===== src/rtl/mem_port_arbiter.sv =====
// Shares one BRAM port among UART writes, D-cache writes/refills and I-cache refills; writes take 1 cycle after grant.
// Refills: first word at grant+1+MEM_LAT, done at grant+BURST+MEM_LAT; requesters hold req until ack/done (no backpressure).
module mem_port_arbiter #(
    parameter int DATA_W     = 32,
    parameter int BURST      = 4,
    parameter int MEM_LAT    = 2,
    parameter int STARVE_MAX = 2
) (
    input  logic                       clk,
    input  logic                       rst,
    input  logic                       uart_req,
    input  logic [DATA_W-1:0]          uart_addr,
    input  logic [DATA_W-1:0]          uart_wdata,
    output logic                       uart_ack,
    input  logic                       dc_req,
    input  logic                       dc_we,
    input  logic [DATA_W-1:0]          dc_addr,
    input  logic [DATA_W-1:0]          dc_wdata,
    input  logic                       ic_req,
    input  logic [DATA_W-1:0]          ic_addr,
    output logic [DATA_W-1:0]          rdata,
    output logic [$clog2(BURST)-1:0]   rword,
    output logic                       dc_rvalid,
    output logic                       ic_rvalid,
    output logic                       dc_done,
    output logic                       ic_done,
    output logic [DATA_W-1:0]          mem_addr,
    output logic [DATA_W-1:0]          mem_wdata,
    output logic                       mem_we,
    input  logic [DATA_W-1:0]          mem_rdata,
    output logic                       busy
);
    localparam int IW       = $clog2(BURST);
    localparam int LINE_LSB = IW + 2;
    localparam int SW       = $clog2(STARVE_MAX + 2);
    localparam logic [DATA_W-1:0] WORD_MASK  = {{(DATA_W-2){1'b1}}, 2'b00};
    localparam logic [DATA_W-1:0] LINE_MASK  = {{(DATA_W-LINE_LSB){1'b1}}, {LINE_LSB{1'b0}}};
    localparam logic [IW-1:0]     LAST_WORD  = IW'(BURST - 1);
    localparam logic [SW-1:0]     STARVE_TOP = SW'(STARVE_MAX);

    typedef enum logic [2:0] {IDLE, UART_WR, DC_WR, IC_RD, DC_RD, DRAIN} state_t;

    state_t              state_q, state_d;
    logic [IW-1:0]       cnt_q, cnt_d;
    logic [IW-1:0]       ret_q, ret_d;
    logic [MEM_LAT-1:0]  rv_q, rv_d;
    logic [SW-1:0]       starve_q, starve_d;
    logic                owner_dc_q, owner_dc_d;
    logic [DATA_W-1:0]   mem_addr_q, mem_addr_d;
    logic [DATA_W-1:0]   mem_wdata_q, mem_wdata_d;
    logic                mem_we_q, mem_we_d;
    logic                uart_ack_q, uart_ack_d;
    logic                dc_wdone_q, dc_wdone_d;
    logic                issue;
    logic                ret_vld;
    logic                ret_last;

    assign ret_vld  = rv_q[MEM_LAT-1];
    assign ret_last = ret_vld && (ret_q == LAST_WORD);

    always_comb begin
        state_d     = state_q;
        cnt_d       = cnt_q;
        ret_d       = ret_q;
        starve_d    = starve_q;
        owner_dc_d  = owner_dc_q;
        mem_addr_d  = mem_addr_q;
        mem_wdata_d = mem_wdata_q;
        mem_we_d    = 1'b0;
        uart_ack_d  = 1'b0;
        dc_wdone_d  = 1'b0;
        issue       = 1'b0;

        if (ret_vld) begin
            ret_d = ret_q + IW'(1);
        end

        case (state_q)
            IDLE: begin
                if (!ic_req) begin
                    starve_d = '0;
                end
                if (uart_req) begin
                    state_d     = UART_WR;
                    mem_addr_d  = uart_addr & WORD_MASK;
                    mem_wdata_d = uart_wdata;
                    mem_we_d    = 1'b1;
                    uart_ack_d  = 1'b1;
                end else if (ic_req && (starve_q == STARVE_TOP)) begin
                    state_d    = IC_RD;
                    owner_dc_d = 1'b0;
                    mem_addr_d = ic_addr & LINE_MASK;
                    cnt_d      = '0;
                    starve_d   = '0;
                end else if (dc_req) begin
                    // ic_req high here implies starve_q < STARVE_TOP
                    if (ic_req) begin
                        starve_d = starve_q + SW'(1);
                    end
                    if (dc_we) begin
                        state_d     = DC_WR;
                        mem_addr_d  = dc_addr & WORD_MASK;
                        mem_wdata_d = dc_wdata;
                        mem_we_d    = 1'b1;
                        dc_wdone_d  = 1'b1;
                    end else begin
                        state_d    = DC_RD;
                        owner_dc_d = 1'b1;
                        mem_addr_d = dc_addr & LINE_MASK;
                        cnt_d      = '0;
                    end
                end else if (ic_req) begin
                    state_d    = IC_RD;
                    owner_dc_d = 1'b0;
                    mem_addr_d = ic_addr & LINE_MASK;
                    cnt_d      = '0;
                    starve_d   = '0;
                end
            end
            UART_WR, DC_WR: begin
                state_d = IDLE;
            end
            IC_RD, DC_RD: begin
                issue = 1'b1;
                if (cnt_q == LAST_WORD) begin
                    state_d = DRAIN;
                end else begin
                    cnt_d      = cnt_q + IW'(1);
                    mem_addr_d = mem_addr_q + DATA_W'(4);
                end
            end
            DRAIN: begin
                if (ret_last) begin
                    state_d = IDLE;
                end
            end
            default: begin
                state_d = IDLE;
            end
        endcase

        // Valid bit travels MEM_LAT stages, matching the BRAM read latency
        rv_d    = rv_q << 1;
        rv_d[0] = issue;
    end

    always_ff @(posedge clk or posedge rst) begin
        if (rst) begin
            state_q     <= IDLE;
            cnt_q       <= '0;
            ret_q       <= '0;
            rv_q        <= '0;
            starve_q    <= '0;
            owner_dc_q  <= 1'b0;
            mem_addr_q  <= '0;
            mem_wdata_q <= '0;
            mem_we_q    <= 1'b0;
            uart_ack_q  <= 1'b0;
            dc_wdone_q  <= 1'b0;
        end else begin
            state_q     <= state_d;
            cnt_q       <= cnt_d;
            ret_q       <= ret_d;
            rv_q        <= rv_d;
            starve_q    <= starve_d;
            owner_dc_q  <= owner_dc_d;
            mem_addr_q  <= mem_addr_d;
            mem_wdata_q <= mem_wdata_d;
            mem_we_q    <= mem_we_d;
            uart_ack_q  <= uart_ack_d;
            dc_wdone_q  <= dc_wdone_d;
        end
    end

    assign rdata     = ret_vld ? mem_rdata : '0;
    assign rword     = ret_q;
    assign dc_rvalid = ret_vld && owner_dc_q;
    assign ic_rvalid = ret_vld && !owner_dc_q;
    assign dc_done   = dc_wdone_q || (ret_last && owner_dc_q);
    assign ic_done   = ret_last && !owner_dc_q;
    assign uart_ack  = uart_ack_q;
    assign mem_addr  = mem_addr_q;
    assign mem_wdata = mem_wdata_q;
    assign mem_we    = mem_we_q;
    assign busy      = (state_q != IDLE);

endmodule


===== config.mk =====
export PLATFORM = asap7
export DESIGN_NAME = mem_port_arbiter
export DESIGN_NICKNAME = d
export VERILOG_FILES = /design/src/rtl/mem_port_arbiter.sv
export SDC_FILE = /design/constraint.sdc
export NUM_CORES = 1
export LEC_CHECK = 0
export ABC_AREA = 0
export BUFFER_PORTS_ARGS = -buffer_cell BUFx2_ASAP7_75t_R
export CAP_MARGIN = 10
export CORE_ASPECT_RATIO = 2
export CORE_MARGIN = 1.5
export CORE_UTILIZATION = 45
export CORNER = BC
export DETAILED_ROUTE_END_ITERATION = 7
export PLACE_DENSITY = 0.78
export SYNTH_ARGS = -nofsm -noshare
export SYNTH_HDL_FRONTEND = slang
export SYNTH_SLANG_ARGS = --single-unit

===== constraint.sdc =====
# times in ps, capacitances in fF
create_clock -name clk -period 360 [get_ports clk]
set_input_delay 72 -clock clk [delete_from_list [all_inputs] [get_ports clk]]
set_output_delay 72 -clock clk [all_outputs]
set_load 0.5 [all_outputs]

===== asap7_excerpts/config.mk =====
# Some lines of asap7/config.mk
# A value set with ?= is a default, which the design's own settings replace.
export DONT_USE_CELLS          = *x1p*_ASAP7* *xp*_ASAP7*
export DONT_USE_CELLS          += SDF* ICG*
export IO_PLACER_H             ?= M4
export IO_PLACER_V             ?= M5
export MIN_ROUTING_LAYER       ?= M2
export MIN_CLK_ROUTING_LAYER   ?= M4
export MAX_ROUTING_LAYER       ?= M7

===== asap7_excerpts/tech.lef =====
# Some lines of asap7/lef/asap7_tech_1x_201209.lef
LAYER M1
  TYPE ROUTING ;
  DIRECTION VERTICAL ;
  PITCH 0.036 ;
  WIDTH 0.018 ;
END M1
LAYER M2
  TYPE ROUTING ;
  DIRECTION HORIZONTAL ;
  WIDTH 0.018 ;
  PITCH 0.045 0.036 ;
END M2
LAYER M3
  TYPE ROUTING ;
  DIRECTION VERTICAL ;
  PITCH 0.036 ;
  WIDTH 0.018 ;
END M3
LAYER M4
  TYPE ROUTING ;
  DIRECTION HORIZONTAL ;
  PITCH 0.048 ;
  WIDTH 0.024 ;
END M4
LAYER M5
  TYPE ROUTING ;
  DIRECTION VERTICAL ;
  PITCH 0.048 ;
  WIDTH 0.024 ;
END M5
LAYER M6
  TYPE ROUTING ;
  DIRECTION HORIZONTAL ;
  PITCH 0.064 ;
  WIDTH 0.032 ;
END M6
LAYER M7
  TYPE ROUTING ;
  DIRECTION VERTICAL ;
  PITCH 0.064 ;
  WIDTH 0.032 ;
  TYPE ROUTING ;
  DIRECTION VERTICAL ;
END M7
# Some lines of asap7/lef/asap7sc7p5t_28_R_1x_220121a.lef
SITE asap7sc7p5t
  CLASS CORE ;
  SIZE 0.054 BY 0.270 ;
END asap7sc7p5t

===== asap7_excerpts/setRC.tcl =====
# Some lines of asap7/setRC.tcl
# Resistance in kohm and capacitance in fF, per um of wire. Final timing uses extracted values instead.
set_layer_rc -layer M2 -resistance 4.62311E-02 -capacitance 1.84542E-01
set_layer_rc -layer M3 -resistance 3.63251E-02 -capacitance 1.53955E-01
set_layer_rc -layer M4 -resistance 2.03083E-02 -capacitance 1.89434E-01
set_layer_rc -layer M5 -resistance 1.93005E-02 -capacitance 1.71593E-01
set_layer_rc -layer M6 -resistance 1.18619E-02 -capacitance 1.76146E-01
set_layer_rc -layer M7 -resistance 1.25311E-02 -capacitance 1.47030E-01
set_wire_rc -signal -resistance 3.23151E-02 -capacitance 1.73323E-01
set_wire_rc -clock -resistance 5.13971E-02 -capacitance 1.44549E-01

===== asap7_excerpts/cells.lib =====
/* Parts of the Liberty data used for synthesis and timing (excerpt, values as in the source). It
   holds, for a selection of cell families, the type with the most total area after synthesis. It
   also covers part of the worst setup path after synthesis. Some of that path's arcs have their
   delay table, in full. Of an arc's conditions, only those that set its delay on the path are kept.
   All files have the units and conditions of the first. Everything else is left out. */
/* asap7/lib/NLDM/asap7sc7p5t_AO_RVT_FF_nldm_211120.lib.gz */
library (asap7sc7p5t_AO_RVT_FF_nldm_211120) {
  delay_model : table_lookup;
  capacitive_load_unit (1,ff);
  leakage_power_unit : "1pW";
  time_unit : "1ps";
  voltage_unit : "1V";
  nom_temperature : 0;
  nom_voltage : 0.77;
  operating_conditions (PVT_0P77V_0C) {
    process : 1;
    temperature : 0;
    voltage : 0.77;
  }
  cell (AOI21x1_ASAP7_75t_R) {
    area : 0.11664;
    leakage_power () {
      value : 80.7926;
    }
    pin (Y) {
      direction : output;
      function : "(!A1 * !B) + (!A2 * !B)";
    }
    pin (A1) {
      direction : input;
      capacitance : 1.23979;
      rise_capacitance : 1.22328;
      fall_capacitance : 1.23979;
    }
    pin (A2) {
      direction : input;
      capacitance : 1.08977;
      rise_capacitance : 1.08884;
      fall_capacitance : 1.08977;
    }
    pin (B) {
      direction : input;
      capacitance : 1.24162;
      rise_capacitance : 1.24162;
      fall_capacitance : 1.23913;
    }
  }
}
/* asap7/lib/NLDM/asap7sc7p5t_INVBUF_RVT_FF_nldm_220122.lib.gz */
library (asap7sc7p5t_INVBUF_RVT_FF_nldm_211120) {
  cell (INVx1_ASAP7_75t_R) {
    area : 0.04374;
    leakage_power () {
      value : 32.6162;
    }
    pin (Y) {
      direction : output;
      function : "!A";
    }
    pin (A) {
      direction : input;
      capacitance : 0.683716;
      rise_capacitance : 0.683678;
      fall_capacitance : 0.683716;
    }
  }
}
/* asap7/lib/NLDM/asap7sc7p5t_OA_RVT_FF_nldm_211120.lib.gz */
library (asap7sc7p5t_OA_RVT_FF_nldm_211120) {
  lu_table_template (delay_template_7x7_x1) {
    variable_1 : input_net_transition;
    variable_2 : total_output_net_capacitance;
  }
  cell (OA211x2_ASAP7_75t_R) {
    area : 0.11664;
    leakage_power () {
      value : 109.87;
    }
    pin (Y) {
      direction : output;
      function : "(A1 * B * C) + (A2 * B * C)";
    }
    pin (A1) {
      direction : input;
      capacitance : 0.541166;
      rise_capacitance : 0.536639;
      fall_capacitance : 0.541166;
    }
    pin (A2) {
      direction : input;
      capacitance : 0.570419;
      rise_capacitance : 0.570067;
      fall_capacitance : 0.570419;
    }
    pin (B) {
      direction : input;
      capacitance : 0.437017;
      rise_capacitance : 0.437017;
      fall_capacitance : 0.430291;
    }
    pin (C) {
      direction : input;
      capacitance : 0.447261;
      rise_capacitance : 0.447261;
      fall_capacitance : 0.439142;
    }
  }
  cell (OA33x2_ASAP7_75t_R) {
    area : 0.1458;
    pin (Y) {
      direction : output;
      function : "(A1 * B1) + (A1 * B2) + (A1 * B3) + (A2 * B1) + (A2 * B2) + (A2 * B3) + (A3 * B1) + (A3 * B2) + (A3 * B3)";
      timing () {
        related_pin : "A3";
        timing_sense : positive_unate;
        timing_type : combinational;
        when : "(!A1 * !A2 * B1 * B2 * B3)";
        cell_fall (delay_template_7x7_x1) {
          index_1 ("5, 10, 20, 40, 80, 160, 320");
          index_2 ("1.44, 2.88, 5.76, 11.52, 23.04, 46.08, 92.16");
          values ( \
            "28.3322, 31.3823, 36.2283, 44.2273, 58.4567, 85.5533, 139.091", \
            "29.5233, 32.5743, 37.414, 45.4395, 59.683, 86.767, 140.304", \
            "32.1521, 35.2002, 40.0482, 48.0845, 62.3175, 89.4197, 142.951", \
            "38.1755, 41.2352, 46.0857, 54.0662, 68.2805, 95.3469, 148.874", \
            "47.8422, 50.9808, 55.9249, 64.0445, 78.3561, 105.427, 158.934", \
            "61.9137, 65.3137, 70.4596, 78.6843, 93.0992, 119.961, 173.579", \
            "82.2957, 86.0751, 91.7048, 100.26, 114.821, 142.004, 195.609" \
          );
        }
      }
    }
    pin (A1) {
      direction : input;
      capacitance : 0.578531;
      rise_capacitance : 0.577624;
      fall_capacitance : 0.578531;
    }
    pin (A2) {
      direction : input;
      capacitance : 0.549407;
      rise_capacitance : 0.548142;
      fall_capacitance : 0.549407;
    }
    pin (A3) {
      direction : input;
      capacitance : 0.613542;
      rise_capacitance : 0.613542;
      fall_capacitance : 0.606359;
    }
    pin (B1) {
      direction : input;
      capacitance : 0.612837;
      rise_capacitance : 0.605274;
      fall_capacitance : 0.612837;
    }
    pin (B2) {
      direction : input;
      capacitance : 0.593412;
      rise_capacitance : 0.585787;
      fall_capacitance : 0.593412;
    }
    pin (B3) {
      direction : input;
      capacitance : 0.648884;
      rise_capacitance : 0.648884;
      fall_capacitance : 0.648572;
    }
  }
}
/* asap7/lib/NLDM/asap7sc7p5t_SIMPLE_RVT_FF_nldm_211120.lib.gz */
library (asap7sc7p5t_SIMPLE_RVT_FF_nldm_250407) {
  cell (AND2x2_ASAP7_75t_R) {
    area : 0.08748;
    cell_leakage_power : 91.3895;
    leakage_power () {
      value : 91.3895;
    }
    pin (Y) {
      direction : output;
      function : "(A * B)";
    }
    pin (A) {
      direction : input;
      capacitance : 0.565527;
      rise_capacitance : 0.565527;
      fall_capacitance : 0.554236;
    }
    pin (B) {
      direction : input;
      capacitance : 0.577011;
      rise_capacitance : 0.576139;
      fall_capacitance : 0.577011;
    }
  }
}
/* asap7/lib/NLDM/asap7sc7p5t_SEQ_RVT_FF_nldm_220123.lib */
library (asap7sc7p5t_SEQ_RVT_FF_nldm_220123) {
  lu_table_template (delay_template_7x7) {
    variable_1 : input_net_transition;
    variable_2 : total_output_net_capacitance;
  }
  cell (DFFASRHQNx1_ASAP7_75t_R) {
    area : 0.37908;
    leakage_power () {
      value : 190.671;
    }
    pin (QN) {
      direction : output;
      function : "IQN";
      timing () {
        related_pin : "CLK";
        timing_sense : non_unate;
        timing_type : rising_edge;
        cell_fall (delay_template_7x7) {
          index_1 ("5, 10, 20, 40, 80, 160, 320");
          index_2 ("0.72, 1.44, 2.88, 5.76, 11.52, 23.04, 46.08");
          values ( \
            "36.5224, 40.4407, 46.7566, 56.3899, 71.9257, 99.6584, 153.253", \
            "38.0546, 41.9779, 48.2945, 57.9249, 73.4601, 101.169, 154.744", \
            "40.8568, 44.7739, 51.0991, 60.73, 76.2625, 103.966, 157.508", \
            "45.0069, 48.9207, 55.2367, 64.8754, 80.4174, 108.155, 161.747", \
            "50.5199, 54.4289, 60.7485, 70.3828, 85.9414, 113.695, 167.257", \
            "57.7569, 61.6462, 67.9493, 77.5765, 93.1119, 120.851, 174.49", \
            "66.8251, 70.6945, 76.9778, 86.5942, 102.135, 129.85, 183.41" \
          );
        }
      }
    }
    pin (CLK) {
      direction : input;
      capacitance : 0.503152;
      rise_capacitance : 0.503152;
      fall_capacitance : 0.502958;
    }
    pin (D) {
      direction : input;
      capacitance : 0.623429;
      rise_capacitance : 0.623429;
      fall_capacitance : 0.620511;
    }
    pin (RESETN) {
      direction : input;
      capacitance : 0.802909;
      rise_capacitance : 0.802909;
      fall_capacitance : 0.800303;
    }
    pin (SETN) {
      direction : input;
      capacitance : 1.16446;
      rise_capacitance : 1.16211;
      fall_capacitance : 1.16446;
    }
    ff (IQN,IQNN) {
      clear : "!SETN";
      clocked_on : "CLK";
      next_state : "!D";
      preset : "!RESETN";
    }
  }
}

* The excerpt's cells in the synthesized netlist
** Cells by type
- DFFASRHQNx1 :: number 77, area 29.189 µm²
- OA211x2 :: number 52, area 6.065 µm²
- AOI21x1 :: number 50, area 5.832 µm²
- INVx1 :: number 113, area 4.943 µm²
- AND2x2 :: number 48, area 4.199 µm²
- OA33x2 :: number 1, area 0.146 µm²
- types not in the excerpt (28) :: number 308, area 29.393 µm²
- total :: number 649, area 79.767 µm²

* Slew, load and delay along the worst setup path after synthesis
OpenSTA, ideal clock, no wires.
** Launch
- Kind :: register -> register
- Clock arrival at the launching flip-flop :: 0.0 ps
** Arc by arc
- DFFASRHQNx1 :: pins CLK -> QN, edges rise -> fall, slew at the input 0.0 ps, fanout 5, load 3.64 fF, cell delay 47.8 ps
- OR5x1 :: pins B -> Y, edges fall -> fall, slew at the input 30.4 ps, fanout 1, load 0.69 fF, cell delay 32.6 ps
- BUFx3 :: pins A -> Y, edges fall -> fall, slew at the input 11.4 ps, fanout 7, load 5.77 fF, cell delay 18.6 ps
- OR4x2 :: pins C -> Y, edges fall -> fall, slew at the input 12.8 ps, fanout 6, load 4.10 fF, cell delay 38.0 ps
- OR5x1 :: pins C -> Y, edges fall -> fall, slew at the input 19.2 ps, fanout 7, load 4.45 fF, cell delay 45.3 ps
- OR4x2 :: pins D -> Y, edges fall -> fall, slew at the input 30.1 ps, fanout 1, load 0.61 fF, cell delay 33.3 ps
- OA33x2 :: pins A3 -> Y, edges fall -> fall, slew at the input 9.7 ps, fanout 1, load 1.10 fF, cell delay 28.7 ps
- OAI22x1 :: pins B1 -> Y, edges fall -> rise, slew at the input 11.3 ps, fanout 1, load 0.62 fF, cell delay 10.3 ps
** At the end point
- Data arrival time :: 254.6 ps
- Required time :: 344.3 ps
- Slack :: 89.7 ps

==> impl_metrics.tcl <==
set metrics [dict create \
    finalPower_mw 0.576 \
    final_hold_viol_count 0 \
    reg2reg_depth 6 \
    design_area_um2 108 \
    min_period_over_period 0.815 \
    vias 7155 \
    clock_latency_ps 48 \
    hp-start "rv_q[0]" \
    cts.sinks 77 \
    grt_pass1_wl_um 3590 \
    fill_cells 1033 \
    r2r_end "mem_addr[31]" \
    ff2ff_setup_slack_ps 67 \
    ctsResizeCount 0 \
    critPathLaunch "mem_addr[3]" \
    whs_endpoint "rv_q[1]" \
    hp-class "reg -> reg" \
    place_hpwl_um 1970 \
    yosys.area.top_type "DFFASRHQNx1" \
    fin_worst_skew_ps 2.90 \
    netlist_area_um2 79.8 \
    die_area_um2 271 \
    clockBufferDepth 2 \
    rsz0062_at_grt "false" \
    cp_slowest_cell "DFFASRHQNx1" \
    timing.rr.start "mem_addr[3]" \
    irDropWorstVdd_uv 2610 \
    cts_root_buf "BUFx4" \
    path_depth 6 \
    p_per_area_mw_per_mm2 5350 \
    startpoint_type "register" \
    synth_seq_area_share 0.366 \
    drt-total-wl_um 2360 \
    worst_pin_slew_ps 145 \
    htree_levels 3 \
    grt_pass1_vias 6893 \
    grt_usage 0.104 \
    total_leakage_power_nw 65.2 \
    max_clock_freq_mhz 3410 \
    drtAntennaViolNets 0 \
    hold_buffers 0 \
    synthTopCellsByArea "DFFASRHQNx1 (37%), OA211x2 (7.6%), AOI21x1 (7.3%)" \
    placed_area_um2 106 \
    grt_overflow 0 \
    start_util 0.456 \
    min_path_cells 1 \
    arrival_ps 326 \
    drc 0 \
    required_ps 392 \
    path_cells "OR5x1, OR4x2, OR5x1, OR4x2, OA33x2, OAI22x1" \
    rows 69 \
    slowest_delay_ps 55 \
    crit_type "reg -> reg" \
    die_height_um 21.8 \
    die_w_um 12.4 \
    min_period_ps 293 \
    place.gp.congestion 0.543 \
    cp.buffers_inverters 0 \
    crit_path_end_kind "register" \
    cts_tree "done" \
    syn_avg_cell_area_um2 0.123 \
    finalMaxSlewViolations 0 \
    ys_seq_elements 77 \
    seqCellArea_um2 29.2 \
    final_cell_mix "BUFx2 (295), INVx1 (111), DFFASRHQNx1 (77), TIEHIx1 (77), AO21x1 (59)" \
    io_pins 303 \
    port_buffers 292 \
    cts_buffers 9 \
    layout-drive-gt1-share 0.481 \
    cp_max_fo 7 \
    multiInputGateArea_um2 41.7 \
    final_common_cell "BUFx2" \
    drtPass1Iterations 4 \
    timing.slew.headroom 0.547 \
    yosysWarnings 1 \
    area_growth_pct 35.1 \
    critPathTopFamily "simple AND/OR/NAND/NOR gates" \
    wl_per_cell_um 2.09 \
    outcome "finished clean" \
    path_clk_slew_ps 17 \
    final_nets 1188 \
    viasPerCell 6.32 \
    core_area_um2 175 \
    n_antenna_cell 0 \
    drtIter0Drc 164 \
    cts_setup_buffers 0 \
    fin_setup_tns_ps 0 \
    grt_max_degree 45 \
    maxCapViolations 0 \
    setup_viol 0 \
    syn_inst 649 \
    synth_top_cell_area_share 0.366 \
    yosysUniqueCellTypes 34 \
]
synthesized netlist by cell type (all sizes together):
cell type,count
DFFASRHQN,77
OR4,16
XNOR2,1
AO22,4
TIEHI,1
OAI21,15
AOI21,50
OA221,1
AO221,4
OR3,22
AO21,59
OA211,52
AO32,3
AND4,2
AND3,15
OAI22,5
INV,113
OR5,6
NOR2,8
OA22,4
AOI211,1
AOI22,6
AO33,1
NAND2,38
OA21,30
TIELO,1
OR2,13
BUF,51
AND2,48
OA33,1
XOR2,1
where the power goes:
group          internal, mW  switching (mW)  leakage (nW)  total [mW]
logic                0.0643          0.0569          54.9       0.121
clock network         0.120           0.107          1.42       0.227
registers             0.228               0          8.95       0.228
total                 0.412           0.164          65.2       0.576
registers in the layout (all words and copies together), names as in the netlist, 2 cells and up:
register	cells
cnt_q	2
mem_addr	30
mem_wdata	32
rv_q	2
rword	2
starve_q	2
state_q	3
worst reg2reg max path, stage delays in order (launching register included):
cell and delay (ps):
DFFASRHQNx1 55, OR5x1 53, OR4x2 46, OR5x1 50
OR4x2 35, OA33x2 29, OAI22x1 11
how the worst max path moves through the flow:
| stage | to | slack, ps |
|---|---|---|
| finish | mem_addr[31] | 67 |
| global route | rdata[14] | 53 |
| CTS | rdata[13] | 66 |
| detailed placement | mem_wdata[8] | 66 |
| global placement | mem_wdata[8] | 67 |
| floorplan | mem_addr[31] | 90 |
area by class of cell:
class	count	area share
multi-input cells	406	0.387
flip-flops and latches	77	0.271
repair buffers	304	0.209
inverters	113	0.0461
well taps	138	0.0374
tie cells	79	0.0321
clock buffers	15	0.0165
metal layers:
metal	part of all wire	GRT usage	routed length, um	up-vias
M7	0	0	0	-
M6	0	0	0	0
M5	0.081	0.0535	191	0
M4	0.12	0.0421	282	190
M3	0.51	0.221	1190	499
M2	0.29	0.189	695	3659
M1	-	-	-	2807
kinds of logic (layout without fill, tap and decap cells):
logic type / Yosys count / count (layout) / share of synthesized area
AO/OA/AOI/OAI: 236 / 236 / 0.329
XOR/XNOR: 2 / 2 / 0.00402
buffers and inverters: 164 / 432 / 0.110
flip-flops: 77 / 77 / 0.366
other: 2 / 79 / 0.00110
AND/OR/NAND/NOR: 168 / 168 / 0.191
per-stage QoR:
stage	util	worst slack [ps]	instances	hold WS, ps
after floorplan	-	89.7	726	30.8
after CTS	0.615	65.9	1132	31.6
after global placement	0.605	66.5	1117	31.2
after global routing	0.615	53.4	1132	32.5
final	0.615	66.7	1132	31.7
after detailed placement	0.605	66.0	1117	31.4
(Power assumes the default switching activity.)
